==> config.mk <==
export PLATFORM = ihp-sg13g2
export DESIGN_NAME = config_word_loader
export DESIGN_NICKNAME = d
export VERILOG_FILES = /design/src/rtl/kfpga_cfg_pkg.sv /design/src/rtl/crc8_update.sv /design/src/rtl/config_word_loader.sv
export SDC_FILE = /design/constraint.sdc
export NUM_CORES = 1
export LEC_CHECK = 0
export ABC_CLOCK_PERIOD_IN_PS = 6900
export BUFFER_PORTS_ARGS = -buffer_cell sg13g2_buf_2
export CAP_MARGIN = 20
export CORE_UTILIZATION = 33
export CTS_CLUSTER_SIZE = 8
export DETAILED_ROUTE_END_ITERATION = 7
export GPL_ROUTABILITY_DRIVEN = 0
export GPL_TIMING_DRIVEN = 0
export SLEW_MARGIN = 20
export SYNTH_ARGS = -nofsm -noshare
export SYNTH_HDL_FRONTEND = slang
export SYNTH_SLANG_ARGS = --single-unit
==> constraint.sdc <==
create_clock -name clock -period 6.9 [get_ports clock]
set_input_delay 2.07 -clock clock [delete_from_list [all_inputs] [get_ports clock]]
set_output_delay 2.07 -clock clock [all_outputs]
set_load 0.1 [all_outputs]
==> src/rtl/kfpga_cfg_pkg.sv <==
// Shared types and constants for the fabric configuration loader: FSM state
// encoding, CRC-8 constants and the bitstream word-count helper.
package kfpga_cfg_pkg;

  typedef enum logic [1:0] {
    ST_IDLE   = 2'd0,
    ST_LOAD   = 2'd1,
    ST_CHECK  = 2'd2,
    ST_COMMIT = 2'd3
  } cfg_state_e;

  localparam logic [7:0] CRC8_POLY = 8'h07;
  localparam logic [7:0] CRC8_INIT = 8'h00;

  // Number of bitstream words needed to cover all configuration bits.
  function automatic int cfg_nwords(input int config_bits, input int word_w);
    return (config_bits + word_w - 1) / word_w;
  endfunction

endpackage

==> src/rtl/crc8_update.sv <==
// Combinational CRC-8 step: folds one byte, MSB first, into the running CRC
// (poly 0x07, no reflection).
module crc8_update
  import kfpga_cfg_pkg::*;
(
  input  logic [7:0] crc_in,
  input  logic [7:0] data_in,
  output logic [7:0] crc_out
);

  logic [7:0] c;

  always_comb begin
    c = crc_in ^ data_in;
    for (int i = 0; i < 8; i++) begin
      c = c[7] ? ((c << 1) ^ CRC8_POLY) : (c << 1);
    end
    crc_out = c;
  end

endmodule

==> src/rtl/config_word_loader.sv <==
// Double-buffered configuration loader: assembles a word-serial bitstream into
// a shadow register and commits it atomically. CONFIG_WORD_LOADER_CRC_EN adds a CRC-8 trailer check.
module config_word_loader
  import kfpga_cfg_pkg::*;
#(
  parameter int CONFIG_BITS = 96,
  parameter int WORD_W      = 8
) (
  input  logic                   clock,
  input  logic                   reset,
  input  logic                   start,
  input  logic                   abort,
  input  logic [WORD_W-1:0]      data_in,
  input  logic                   data_valid,
  output logic                   data_ready,
  output logic [CONFIG_BITS-1:0] config_out,
  output logic                   config_valid,
  output logic                   busy,
  output logic                   done,
  output logic                   error,
  output logic [1:0]             state_dbg
);

  // Handshake: a word transfers on a rising edge where data_valid and
  // data_ready are both high; data_ready is high exactly while in LOAD and
  // does not depend on data_valid. An abort in the same cycle wins.

  localparam int NWORDS = cfg_nwords(CONFIG_BITS, WORD_W);
`ifdef CONFIG_WORD_LOADER_CRC_EN
  localparam int LAST_IDX = NWORDS;
`else
  localparam int LAST_IDX = NWORDS - 1;
`endif
  localparam int CNT_W = $clog2(NWORDS + 2);
  localparam logic [CNT_W-1:0] LAST_CNT = CNT_W'(LAST_IDX);

  cfg_state_e             state_q, state_d;
  logic [CNT_W-1:0]       cnt_q, cnt_d;
  logic [CONFIG_BITS-1:0] shadow_q, shadow_d;
  logic [CONFIG_BITS-1:0] cfg_q, cfg_d;
  logic                   cfg_valid_q, cfg_valid_d;
  logic                   done_q, done_d;

`ifdef CONFIG_WORD_LOADER_CRC_EN
  logic [7:0] crc_q, crc_d;
  logic [7:0] crc_rx_q, crc_rx_d;
  logic [7:0] crc_next;
  logic       error_q, error_d;

  crc8_update u_crc8 (
    .crc_in  (crc_q),
    .data_in (data_in),
    .crc_out (crc_next)
  );
`endif

  always_comb begin
    state_d     = state_q;
    cnt_d       = cnt_q;
    shadow_d    = shadow_q;
    cfg_d       = cfg_q;
    cfg_valid_d = cfg_valid_q;
    done_d      = 1'b0;
`ifdef CONFIG_WORD_LOADER_CRC_EN
    crc_d       = crc_q;
    crc_rx_d    = crc_rx_q;
    error_d     = error_q;
`endif
    case (state_q)
      ST_IDLE: begin
        if (start) begin
          state_d  = ST_LOAD;
          cnt_d    = '0;
          shadow_d = '0;
`ifdef CONFIG_WORD_LOADER_CRC_EN
          crc_d    = CRC8_INIT;
          error_d  = 1'b0;
`endif
        end
      end
      ST_LOAD: begin
        if (abort) begin
          state_d = ST_IDLE;
        end else if (data_valid) begin
          cnt_d = cnt_q + 1'b1;
          // Bits beyond CONFIG_BITS in the last word have no destination.
          for (int b = 0; b < CONFIG_BITS; b++) begin
            if (int'(cnt_q) == b / WORD_W) shadow_d[b] = data_in[b % WORD_W];
          end
`ifdef CONFIG_WORD_LOADER_CRC_EN
          if (int'(cnt_q) < NWORDS) crc_d = crc_next;
          else                      crc_rx_d = data_in;
          if (cnt_q == LAST_CNT) state_d = ST_CHECK;
`else
          if (cnt_q == LAST_CNT) state_d = ST_COMMIT;
`endif
        end
      end
`ifdef CONFIG_WORD_LOADER_CRC_EN
      ST_CHECK: begin
        if (abort) begin
          state_d = ST_IDLE;
        end else if (crc_q == crc_rx_q) begin
          state_d = ST_COMMIT;
        end else begin
          state_d = ST_IDLE;
          done_d  = 1'b1;
          error_d = 1'b1;
        end
      end
`endif
      ST_COMMIT: begin
        cfg_d       = shadow_q;
        cfg_valid_d = 1'b1;
        done_d      = 1'b1;
        state_d     = ST_IDLE;
      end
      default: state_d = ST_IDLE;
    endcase
  end

  always_ff @(posedge clock or posedge reset) begin
    if (reset) begin
      state_q     <= ST_IDLE;
      cnt_q       <= '0;
      shadow_q    <= '0;
      cfg_q       <= '0;
      cfg_valid_q <= 1'b0;
      done_q      <= 1'b0;
    end else begin
      state_q     <= state_d;
      cnt_q       <= cnt_d;
      shadow_q    <= shadow_d;
      cfg_q       <= cfg_d;
      cfg_valid_q <= cfg_valid_d;
      done_q      <= done_d;
    end
  end

`ifdef CONFIG_WORD_LOADER_CRC_EN
  always_ff @(posedge clock or posedge reset) begin
    if (reset) begin
      crc_q    <= CRC8_INIT;
      crc_rx_q <= 8'h00;
      error_q  <= 1'b0;
    end else begin
      crc_q    <= crc_d;
      crc_rx_q <= crc_rx_d;
      error_q  <= error_d;
    end
  end
  assign error = error_q;
`else
  assign error = 1'b0;
`endif

  assign data_ready   = (state_q == ST_LOAD);
  assign busy         = (state_q != ST_IDLE);
  assign config_out   = cfg_q;
  assign config_valid = cfg_valid_q;
  assign done         = done_q;
  assign state_dbg    = state_q;

endmodule

==> results of run 1 <==
cell type report:
class,count,area (sq um)
multi-input cells,394,4660
repair buffers,194,1610
clock inverters,8,43.5
flip-flops and latches,200,9800
tie cells,1,7.26
clock buffers,49,1500
inverters,5,29.0
fillers,2704,26900
plain buffers,54,635
synthesized netlist by cell type (all sizes together):
master and n:
a221oi 1, nor3 10, nand3 38, tielo 1
a22oi 5, inv 5, nand2 34, nor2b 8
or3 1, or2 2, nand2b 7, mux2 95
nor2 67, o21ai 13, and2 7, or4 1
a21o 87, buf 54, dfrbpq 200, a21oi 4
nand4 13, nand3b 1
flip-flops by register name, indices dropped and copies added (netlist names):
signal / flops
config_out: 96
shadow_q: 96
cnt_q: 4
state_dbg: 2
config_valid: 1
done: 1
worst paths after layout:
kind / startpoint / endpoint / slack (ps) / cells past startpoint
max reg2reg: state_dbg[0] / config_out[43] / 4780 / 10
max in group asynchronous: reset / config_out[55] / 3950 / 6
min in group asynchronous: reset / shadow_q[95] / 2260 / 3
min reg2reg: config_valid / config_valid / 280 / 1
min: config_valid / config_valid / 280 / 1
max: state_dbg[0] / data_ready / 2980 / 7
cells by family after synthesis:
family,after synthesis
multiplexers,95
buffers and inverters,59
other,1
AND/OR/NAND/NOR,189
flip-flops,200
AO/OA/AOI/OAI,110
power groups by stage:
| stage | registers (uW) | logic (uW) | clock network [uW] |
|---|---|---|---|
| after floorplan | 1690 | 111 | 0 |
| after global placement | 1700 | 154 | 0 |
| after detailed placement | 1680 | 172 | 0 |
| after CTS | 1660 | 173 | 1070 |
| after global routing | 1670 | 191 | 1120 |
| final | 1660 | 173 | 1050 |
routing by layer:
| layer | vias to the layer above | global-route usage (%) | share of wire (%) |
|---|---|---|---|
| Metal4 | 0 | 0 | 0.67 |
| Metal2 | 2746 | 17.3 | 52 |
| Metal1 | 2923 | - | - |
| Metal5 | - | 0 | 0 |
| Metal3 | 48 | 12.1 | 47 |
metrics by stage:
step / util (%) / hold slack [ps]
after floorplan: - / 267
after global placement: 35.8 / 272
after detailed placement: 37.0 / 285
after CTS: 40.5 / 293
after global routing: 40.5 / 305
final: 40.5 / 285
critical path, cell delays in order (launching register included):
cell and delay, ps:
dfrbpq_1 220, buf_2 120, buf_1 240, buf_2 180
buf_1 210, buf_1 160, nor2b_1 110, buf_2 220
==> results.py, run 1 <==
metrics = {
    "status": {
        "outcome": "finished with violations",
        "violations": "fanout limit",
    },
    "logic_synthesis": {
        "synth-simple-area-share_pct": 10.6,
        "synthTopCellsByArea": "dfrbpq_1 (65%), mux2_1 (11%), a21o_1 (7.3%), nor2_1 (3.2%), nand3_1 (2.3%)",
        "ys_ff_latch": 200,
        "syn_nets": 667,
        "syn_avg_cell_area_sq_um": 23.1,
        "synthDistinctLibCells": 29,
        "synth_mux_area_share_pct": 11.4,
        "synth_compound_area_share_pct": 8.78,
        "synth_cells": 654,
        "netlist.area_leader.share_pct": 64.7,
        "synth_comb_area_leader": "multiplexers",
        "seq_area_frac_synth_pct": 64.7,
        "synth-xor-area-share_pct": 0,
        "yosys.area.top_type": "dfrbpq_1",
        "syn_area_sq_um": 15100,
        "yosysWarningCount": 1,
    },
    "placed_design": {
        "numPortBuffers": 114,
        "dp_slack_ps": 3060,
        "dpl_cell_area_sq_um": 16700,
        "dpl.cell_count": 848,
        "hpwl_mm": 24.7,
    },
    "pwr": {
        "power_density_nw_per_um2": 158,
        "power.internal_uw": 2390,
        "switching_power_uw": 497,
        "power.leakage_uw": 1.80,
        "p_seq_share_pct": 57.5,
        "swShare_pct": 17.2,
        "comb_power_share_pct": 6.0,
        "peakVddDrop_mv": 2.46,
        "clockPowerShare_pct": 36.5,
        "total_power_uw": 2890,
    },
    "clocking": {
        "clkTransAtPathRegs_ps": 30,
        "clock_sinks": 200,
        "cts_resized": 0,
        "cts_tree": "done",
        "htree_levels": 5,
        "cts_buffers": 49,
        "post-cts-setup-buffer-count": 0,
        "clkLatencyLatePin_ps": 390,
        "cts_buffer_depth": 3,
        "cts_hold_buf": 0,
        "clockRootBuffer": "buf_8",
    },
    "sta": {
        "slew_headroom_pct": 85.4,
        "skew_ps": 18.7,
        "timing_hold_violations_final": 0,
        "max_freq_ghz": 0.255,
        "drv_slew": 0,
        "drv_fanout": 1,
        "tightest_slew_ps": 367,
        "fin_crit_sh_pct": 56.8,
        "tns_ps": 0,
        "timing.final.ws_setup_ps": 2980,
        "fin_crit_ps": 3920,
        "rsz0062_at_grt": "no",
        "setup_violations": 0,
    },
    "global_route": {
        "grt_pass1_vias": 6385,
        "antenna_found_initial": 0,
        "grt_max_degree": 17,
        "grt.total_usage_pct": 7.23,
        "grt_pass1_wl_mm": 49.4,
        "grt_overflow": 0,
    },
    "finish": {
        "n_antenna_cell": 0,
        "final_area_sq_um": 18300,
        "syn2layout_area_growth_pct": 20.9,
        "layout_commonest_cell": "dfrbpq_1",
        "final_cell_mix": "dfrbpq_1 (200), buf_2 (132), mux2_1 (95), buf_1 (92), a21o_1 (87)",
        "drive_gt1_share_pct": 24.1,
        "final_cell_count_no_fill": 905,
        "final_net_count": 912,
    },
    "routing": {
        "dr.pass1.iters": 4,
        "metal3_length_mm": 15.6,
        "wirelength_mm": 33.2,
        "drt-wirelength-per-cell_microns": 36.7,
        "ant_nets": 0,
        "drc": 0,
        "wl_metal2_mm": 17.4,
        "via_count": 5717,
        "drt_iter0_drc": 255,
        "metal4_wirelength_microns": 224,
        "avgViaCountPerCell": 6.32,
    },
    "floorplan": {
        "die_x_microns": 249,
        "ios": 116,
        "num_rows": 56,
        "dieArea_sq_um": 62100,
        "die_y_microns": 249,
        "coreArea_sq_um": 45200,
        "floorplan.initialDensity_pct": 33.5,
        "n_tap_cell": 0,
    },
    "worst_setup_path": {
        "cp_max_fo": 8,
        "critPathKind": "reg -> out",
        "critPathRequiredTime_ps": 4830,
        "cp-end-kind": "output port",
        "start_kind": "flop",
        "arrival_ps": 1850,
    },
    "worst_hold_path": {
        "hold_class": "reg -> reg",
    },
    "job": {
        "maxCapViolCount": 0,
    },
}
(Power assumes the default switching activity.)
==> run 2: changes to the inputs <==
ABC_AREA = 1   (was default)
ABC_CLOCK_PERIOD_IN_PS = 4100   (was 6900)
clock period = 4.1 ns   (was 6.9 ns; I/O delays follow)
==> run 2 against run 1 <==
Via count increased by 0.24%; the run still ends with fanout limit unresolved; first-iteration DRC count increased by 4.3%; critical path type unchanged; sequential power increased by 88%; sequential cell count unchanged; global-route usage decreased by 0.19 points.
==> results.py, run 2 <==
metrics = {
    "status": {
        "outcome": "finished with violations",
        "violations": "fanout limit",
    },
    "routing": {
        "ant_nets": 0,
        "dr.pass1.iters": 4,
        "drc": 0,
        "wirelength_mm": 32.8,
        "via_count": 5731,
        "drt-wirelength-per-cell_microns": 34.2,
        "drt_iter0_drc": 266,
        "avgViaCountPerCell": 5.98,
    },
    "pwr": {
        "power.leakage_uw": 1.80,
        "clockPowerShare_pct": 32.6,
        "power_density_nw_per_um2": 293,
        "switching_power_uw": 1000,
        "swShare_pct": 18.7,
        "p_seq_share_pct": 58.3,
        "power.internal_uw": 4350,
        "comb_power_share_pct": 9.0,
        "peakVddDrop_mv": 7.00,
    },
    "sta": {
        "timing_hold_violations_final": 0,
        "max_freq_ghz": 0.393,
        "slew_headroom_pct": 82.7,
        "setup_violations": 0,
        "tightest_slew_ps": 433,
        "drv_slew": 0,
        "skew_ps": 12.5,
        "drv_fanout": 1,
        "tns_ps": 0,
        "fin_crit_ps": 2540,
        "rsz0062_at_grt": "no",
        "fin_crit_sh_pct": 62.1,
        "holdWs_ps": 283,
    },
    "clocking": {
        "post-cts-setup-buffer-count": 0,
        "cts_hold_buf": 0,
        "clock_sinks": 200,
        "cts_tree": "done",
        "cts_resized": 0,
        "cts_buffer_depth": 3,
        "clockRootBuffer": "buf_8",
        "htree_levels": 5,
        "cts_buffers": 49,
        "clkTransAtPathRegs_ps": 30,
        "clkLatencyLatePin_ps": 380,
    },
    "logic_synthesis": {
        "seq_area_frac_synth_pct": 64.8,
        "ys.flop_type": "dfrbpq_1",
        "synth_cells": 710,
        "synthTopCellsByCount": "nand2_1 (207), dfrbpq_1 (200), nand3_1 (102)",
        "ys_ff_latch": 200,
        "synthDistinctLibCells": 25,
        "yosysWarningCount": 1,
        "synth_most_common_cell": "nand2_1",
        "syn_area_sq_um": 15100,
        "syn_avg_cell_area_sq_um": 21.3,
        "synthTopCellsByArea": "dfrbpq_1 (65%), mux2_1 (12%), nand2_1 (9.9%), nand3_1 (6.1%), buf_8 (1.9%)",
        "netlist.area_leader.share_pct": 64.8,
        "yosys.area.top_type": "dfrbpq_1",
        "syn_nets": 723,
    },
    "finish": {
        "n_antenna_cell": 0,
        "final_cell_mix": "nand2_1 (207), dfrbpq_1 (200), buf_2 (118), buf_1 (105), nand3_1 (102)",
        "layout_commonest_cell": "nand2_1",
        "final_net_count": 966,
        "drive_gt1_share_pct": 20.8,
        "syn2layout_area_growth_pct": 20.8,
    },
    "floorplan": {
        "n_tap_cell": 0,
        "ios": 116,
        "die_y_microns": 249,
        "num_rows": 56,
        "dieArea_sq_um": 62000,
        "coreArea_sq_um": 45200,
        "floorplan.initialDensity_pct": 33.4,
        "die_x_microns": 249,
    },
    "worst_setup_path": {
        "reg2reg_slack_ps": 2240,
        "regToRegEndpoint": "shadow_q[7]",
        "critPathRequiredTime_ps": 2870,
        "reg2reg_from": "state_dbg[0]",
        "critPathKind": "reg -> out",
        "arrival_ps": 1310,
        "reg2reg_depth": 12,
        "start_kind": "flop",
        "cp-end-kind": "output port",
        "cp_max_fo": 8,
    },
    "global_route": {
        "antenna_found_initial": 0,
        "grt_pass1_wl_mm": 48.1,
        "grt.total_usage_pct": 7.04,
        "grt_max_degree": 17,
        "grt_pass1_vias": 6307,
        "grt_overflow": 0,
    },
    "job": {
        "maxCapViolCount": 0,
    },
    "placed_design": {
        "hpwl_mm": 24.8,
        "numPortBuffers": 114,
    },
    "worst_hold_path": {
        "min_to": "shadow_q[64]",
        "hold_class": "reg -> reg",
        "worstHoldPathCells": 2,
        "hold_start": "shadow_q[64]",
    },
}
==> run 2: changes by cell type after synthesis, sizes merged, moves of 2 or more <==
| cell | change |
|---|---|
| a21o | -87 |
| a21oi | -2 |
| a22oi | -4 |
| and2 | -6 |
| buf | -8 |
| inv | +7 |
| nand2 | +186 |
| nand2b | -6 |
| nand3 | +64 |
| nand4 | -13 |
| nor2 | -63 |
| nor3 | -9 |
| or2 | -2 |
==> run 2: worst max-delay path by stage <==
stage                     cells past startpoint        endpoint  slack [ps]         start
after floorplan                               1        cnt_q[0]         940         reset
after global placement                        2  config_out[32]         180         reset
after detailed placement                     11    shadow_q[47]        1290         abort
after CTS                                     6      data_ready        1520  state_dbg[0]
after global routing                          6      data_ready        1450  state_dbg[0]
final                                         6      data_ready        1560  state_dbg[0]
==> run 2: routing by layer <==
| metal | vias to the layer above | global-route usage [%] | wire, microns |
|---|---|---|---|
| Metal4 | 4 | 0.00701 | 265 |
| Metal3 | 57 | 12.6 | 16100 |
| Metal5 | - | 0.0506 | 62 |
| Metal1 | 3017 | - | - |
| Metal2 | 2653 | 15.7 | 16400 |
==> run 2: cell type report <==
class	count	area (sq um)
Buffer	46	621
Clock buffer	49	1500
Clock inverter	8	43.5
Fill cell	2737	26900
Inverter	12	74.4
Multi-Input combinational cell	451	4620
Sequential cell	200	9800
Tie cell	1	7.26
Timing Repair Buffer	192	1600
==> run 2: metrics by stage <==
| stage | instances | worst slack, ps | total power (uW) | area (sq um) | util [%] |
|---|---|---|---|---|---|
| floorplan | 710 | 941 | 3450 | 15100 | - |
| global route | 959 | 1450 | 5530 | 18300 | 40.4 |
| global placement | 824 | 180 | 3590 | 16200 | 35.7 |
| finish | 959 | 1560 | 5360 | 18300 | 40.4 |
| CTS | 959 | 1520 | 5370 | 18300 | 40.4 |
| detailed placement | 902 | 1290 | 3630 | 16700 | 37.0 |
==> run 2: logic make-up (layout without fill, tap and decap cells) <==
group           count (synthesis)  after routing  share of synthesized area, %
simple gates                  338            338                          18.0
flops                         200            200                          64.8
mux                            96             96                          11.5
buf+inv                        58            307                          4.59
compound gates                 16             16                         0.972
other cells                     1              1                        0.0480
xor+xnor                        1              1                        0.0960
==> run 2: power by group through the flow <==
stage	sequential, uW	combinational, uW	clock (uW)
CTS	3130	483	1760
floorplan	3130	317	0
detailed placement	3150	480	0
finish	3120	484	1750
global route	3140	537	1840
global placement	3160	432	0
==> run 2: critical path: stages, from the launching register on <==
cell and delay (ps):
dfrbpq_1 220, inv_4 40, nor2_2 60, buf_8 90, buf_4 90, buf_1 160, buf_2 280
==> run 3: changes to the inputs <==
ABC_AREA = 0   (was 1)
ABC_CLOCK_PERIOD_IN_PS = 2100   (was 4100)
clock period = 2.1 ns   (was 4.1 ns; I/O delays follow)
==> run 3 against run 2 <==
The flow still finishes with violations (fanout limit); clock skew fell by 3.8 ps; sequential share of layout area fell by 0.31 points; cell count fell by 5.6%; first-iteration DRC count fell by 21%; design area rose by 0.60%; routed wire length rose by 2.1%; clock power rose by 98%; critical endpoint is now shadow_q[75]; largest power group unchanged; highest routed layer is now Metal4.
==> results.py, run 3 (synthesis results as in run 1) <==
metrics = {
    "routing": {
        "ant_nets": 0,
        "drt_iter0_drc": 210,
        "avgViaCountPerCell": 6.26,
        "highest_layer": "Metal4",
        "dr.pass1.iters": 4,
        "wl_metal2_mm": 17.5,
        "drc": 0,
        "metal4_wirelength_microns": 252,
        "wirelength_mm": 33.5,
        "metal3_length_mm": 15.7,
        "drt-wirelength-per-cell_microns": 37.0,
        "via_count": 5662,
    },
    "worst_setup_path": {
        "critPathKind": "in -> reg",
        "critPathRequiredTime_ps": 2360,
        "arrival_ps": 2250,
        "cp-end-kind": "flop",
        "start_kind": "primary input",
        "cp_max_fo": 8,
        "reg2reg_depth": 10,
    },
    "floorplan": {
        "num_rows": 56,
        "coreArea_sq_um": 45200,
        "die_y_microns": 249,
        "n_tap_cell": 0,
        "floorplan.initialDensity_pct": 33.5,
        "dieArea_sq_um": 62100,
        "die_x_microns": 249,
        "ios": 116,
    },
    "finish": {
        "post-route-util_pct": 40.6,
        "final_cell_mix": "dfrbpq_1 (199), buf_2 (130), mux2_1 (95), buf_1 (89), a21o_1 (87)",
        "fillers": 2680,
        "drive_gt1_share_pct": 24.8,
        "final_net_count": 912,
        "syn2layout_area_growth_pct": 21.4,
        "n_antenna_cell": 0,
        "multiInputGateArea_sq_um": 4670,
        "seq_area_sq_um": 9800,
        "layout_commonest_cell": "dfrbpq_1",
    },
    "global_route": {
        "antenna_found_initial": 0,
        "grt_pass1_vias": 6281,
        "grt_pass1_wl_mm": 49.0,
        "grt_overflow": 0,
        "grt_max_degree": 17,
        "grt.total_usage_pct": 7.18,
    },
    "placed_design": {
        "numPortBuffers": 114,
        "hpwl_mm": 24.7,
    },
    "clocking": {
        "clock_sinks": 200,
        "cts_buffer_depth": 3,
        "cts_hold_buf": 0,
        "cts_tree": "done",
        "htree_levels": 5,
        "clkTransAtPathRegs_ps": 30,
        "clockRootBuffer": "buf_8",
        "clkLatencyLatePin_ps": 380,
        "cts_buffers": 49,
    },
    "job": {
        "maxCapViolCount": 0,
    },
    "sta": {
        "drv_slew": 0,
        "tightest_slew_ps": 376,
        "max_freq_ghz": 0.503,
        "skew_ps": 8.73,
        "fin_crit_sh_pct": 94.7,
        "drv_fanout": 1,
        "timing_hold_violations_final": 0,
        "slew_headroom_pct": 85.0,
        "setup_violations": 0,
        "tns_ps": 0,
        "fin_crit_ps": 1990,
    },
    "worst_hold_path": {
        "hold_class": "reg -> reg",
        "worstHoldPathCells": 1,
    },
    "pwr": {
        "clockPowerShare_pct": 36.4,
        "switching_power_uw": 1640,
        "comb_power_share_pct": 6.2,
        "swShare_pct": 17.2,
        "power.leakage_uw": 1.81,
        "peakVddDrop_mv": 11.5,
        "power_density_nw_per_um2": 518,
        "power.internal_uw": 7880,
        "p_seq_share_pct": 57.4,
    },
    "status": {
        "violations": "fanout limit",
        "outcome": "finished with violations",
    },
}
==> run 3: layout make-up <==
| cell class | count | area share, % |
|---|---|---|
| flip-flops and latches | 200 | 53.3 |
| multi-input cells | 394 | 25.4 |
| repair buffers | 194 | 9.12 |
| clock buffers | 49 | 8.19 |
| plain buffers | 54 | 3.50 |
| clock inverters | 8 | 0.237 |
| inverters | 5 | 0.188 |
| tie cells | 1 | 0.0395 |
==> run 3: path summary, 6_finish.rpt <==
check	start	end	slack (ps)
min in group asynchronous	reset	shadow_q[88]	870
setup / recovery	abort	shadow_q[75]	110
max in group asynchronous	reset	shadow_q[54]	480
setup reg to reg	state_dbg[0]	config_out[59]	180
hold reg to reg	config_valid	config_valid	290
hold / removal	config_valid	config_valid	290
==> run 3: per-layer routing <==
layer / global-route usage, % / up-vias
Metal5: 0 / -
Metal3: 12.1 / 44
Metal1: - / 2929
Metal4: 0 / 0
Metal2: 17.1 / 2689
==> run 3: per-stage QoR <==
stage	setup slack [ps]	hold slack, ps	instance area (sq um)	power (uW)	cells
6_report	111	285	18400	9520	905
5_1_grt	-0.481	309	18400	9780	905
4_1_cts	16.6	293	18400	9550	905
3_5_place_dp	-295	283	16800	6080	848
3_3_place_gp	-110	272	16200	6020	768
2_1_floorplan	111	267	15100	5860	654
==> run 3: critical path: stages <==
cell      delay, ps
buf_2            60
nand3b_1         90
a21o_1          130
buf_4           100
buf_1           210
buf_8           140
buf_1           180
buf_4           170
buf_1           280
nor3_1          120
a21o_1          120
==> run 3: what timing repair did <==
action | 4_1_cts | 5_1_grt
resized for setup | 10 | 3
setup buffers | 0 | 0
endpoints found under the setup margin | 58 | 22
==> run 3: power by group through the flow <==
stage	registers (uW)	clock network (uW)	logic [uW]
floorplan	5500	0	365
global placement	5520	0	508
detailed placement	5510	0	569
CTS	5460	3490	589
global route	5480	3660	648
finish	5470	3460	592
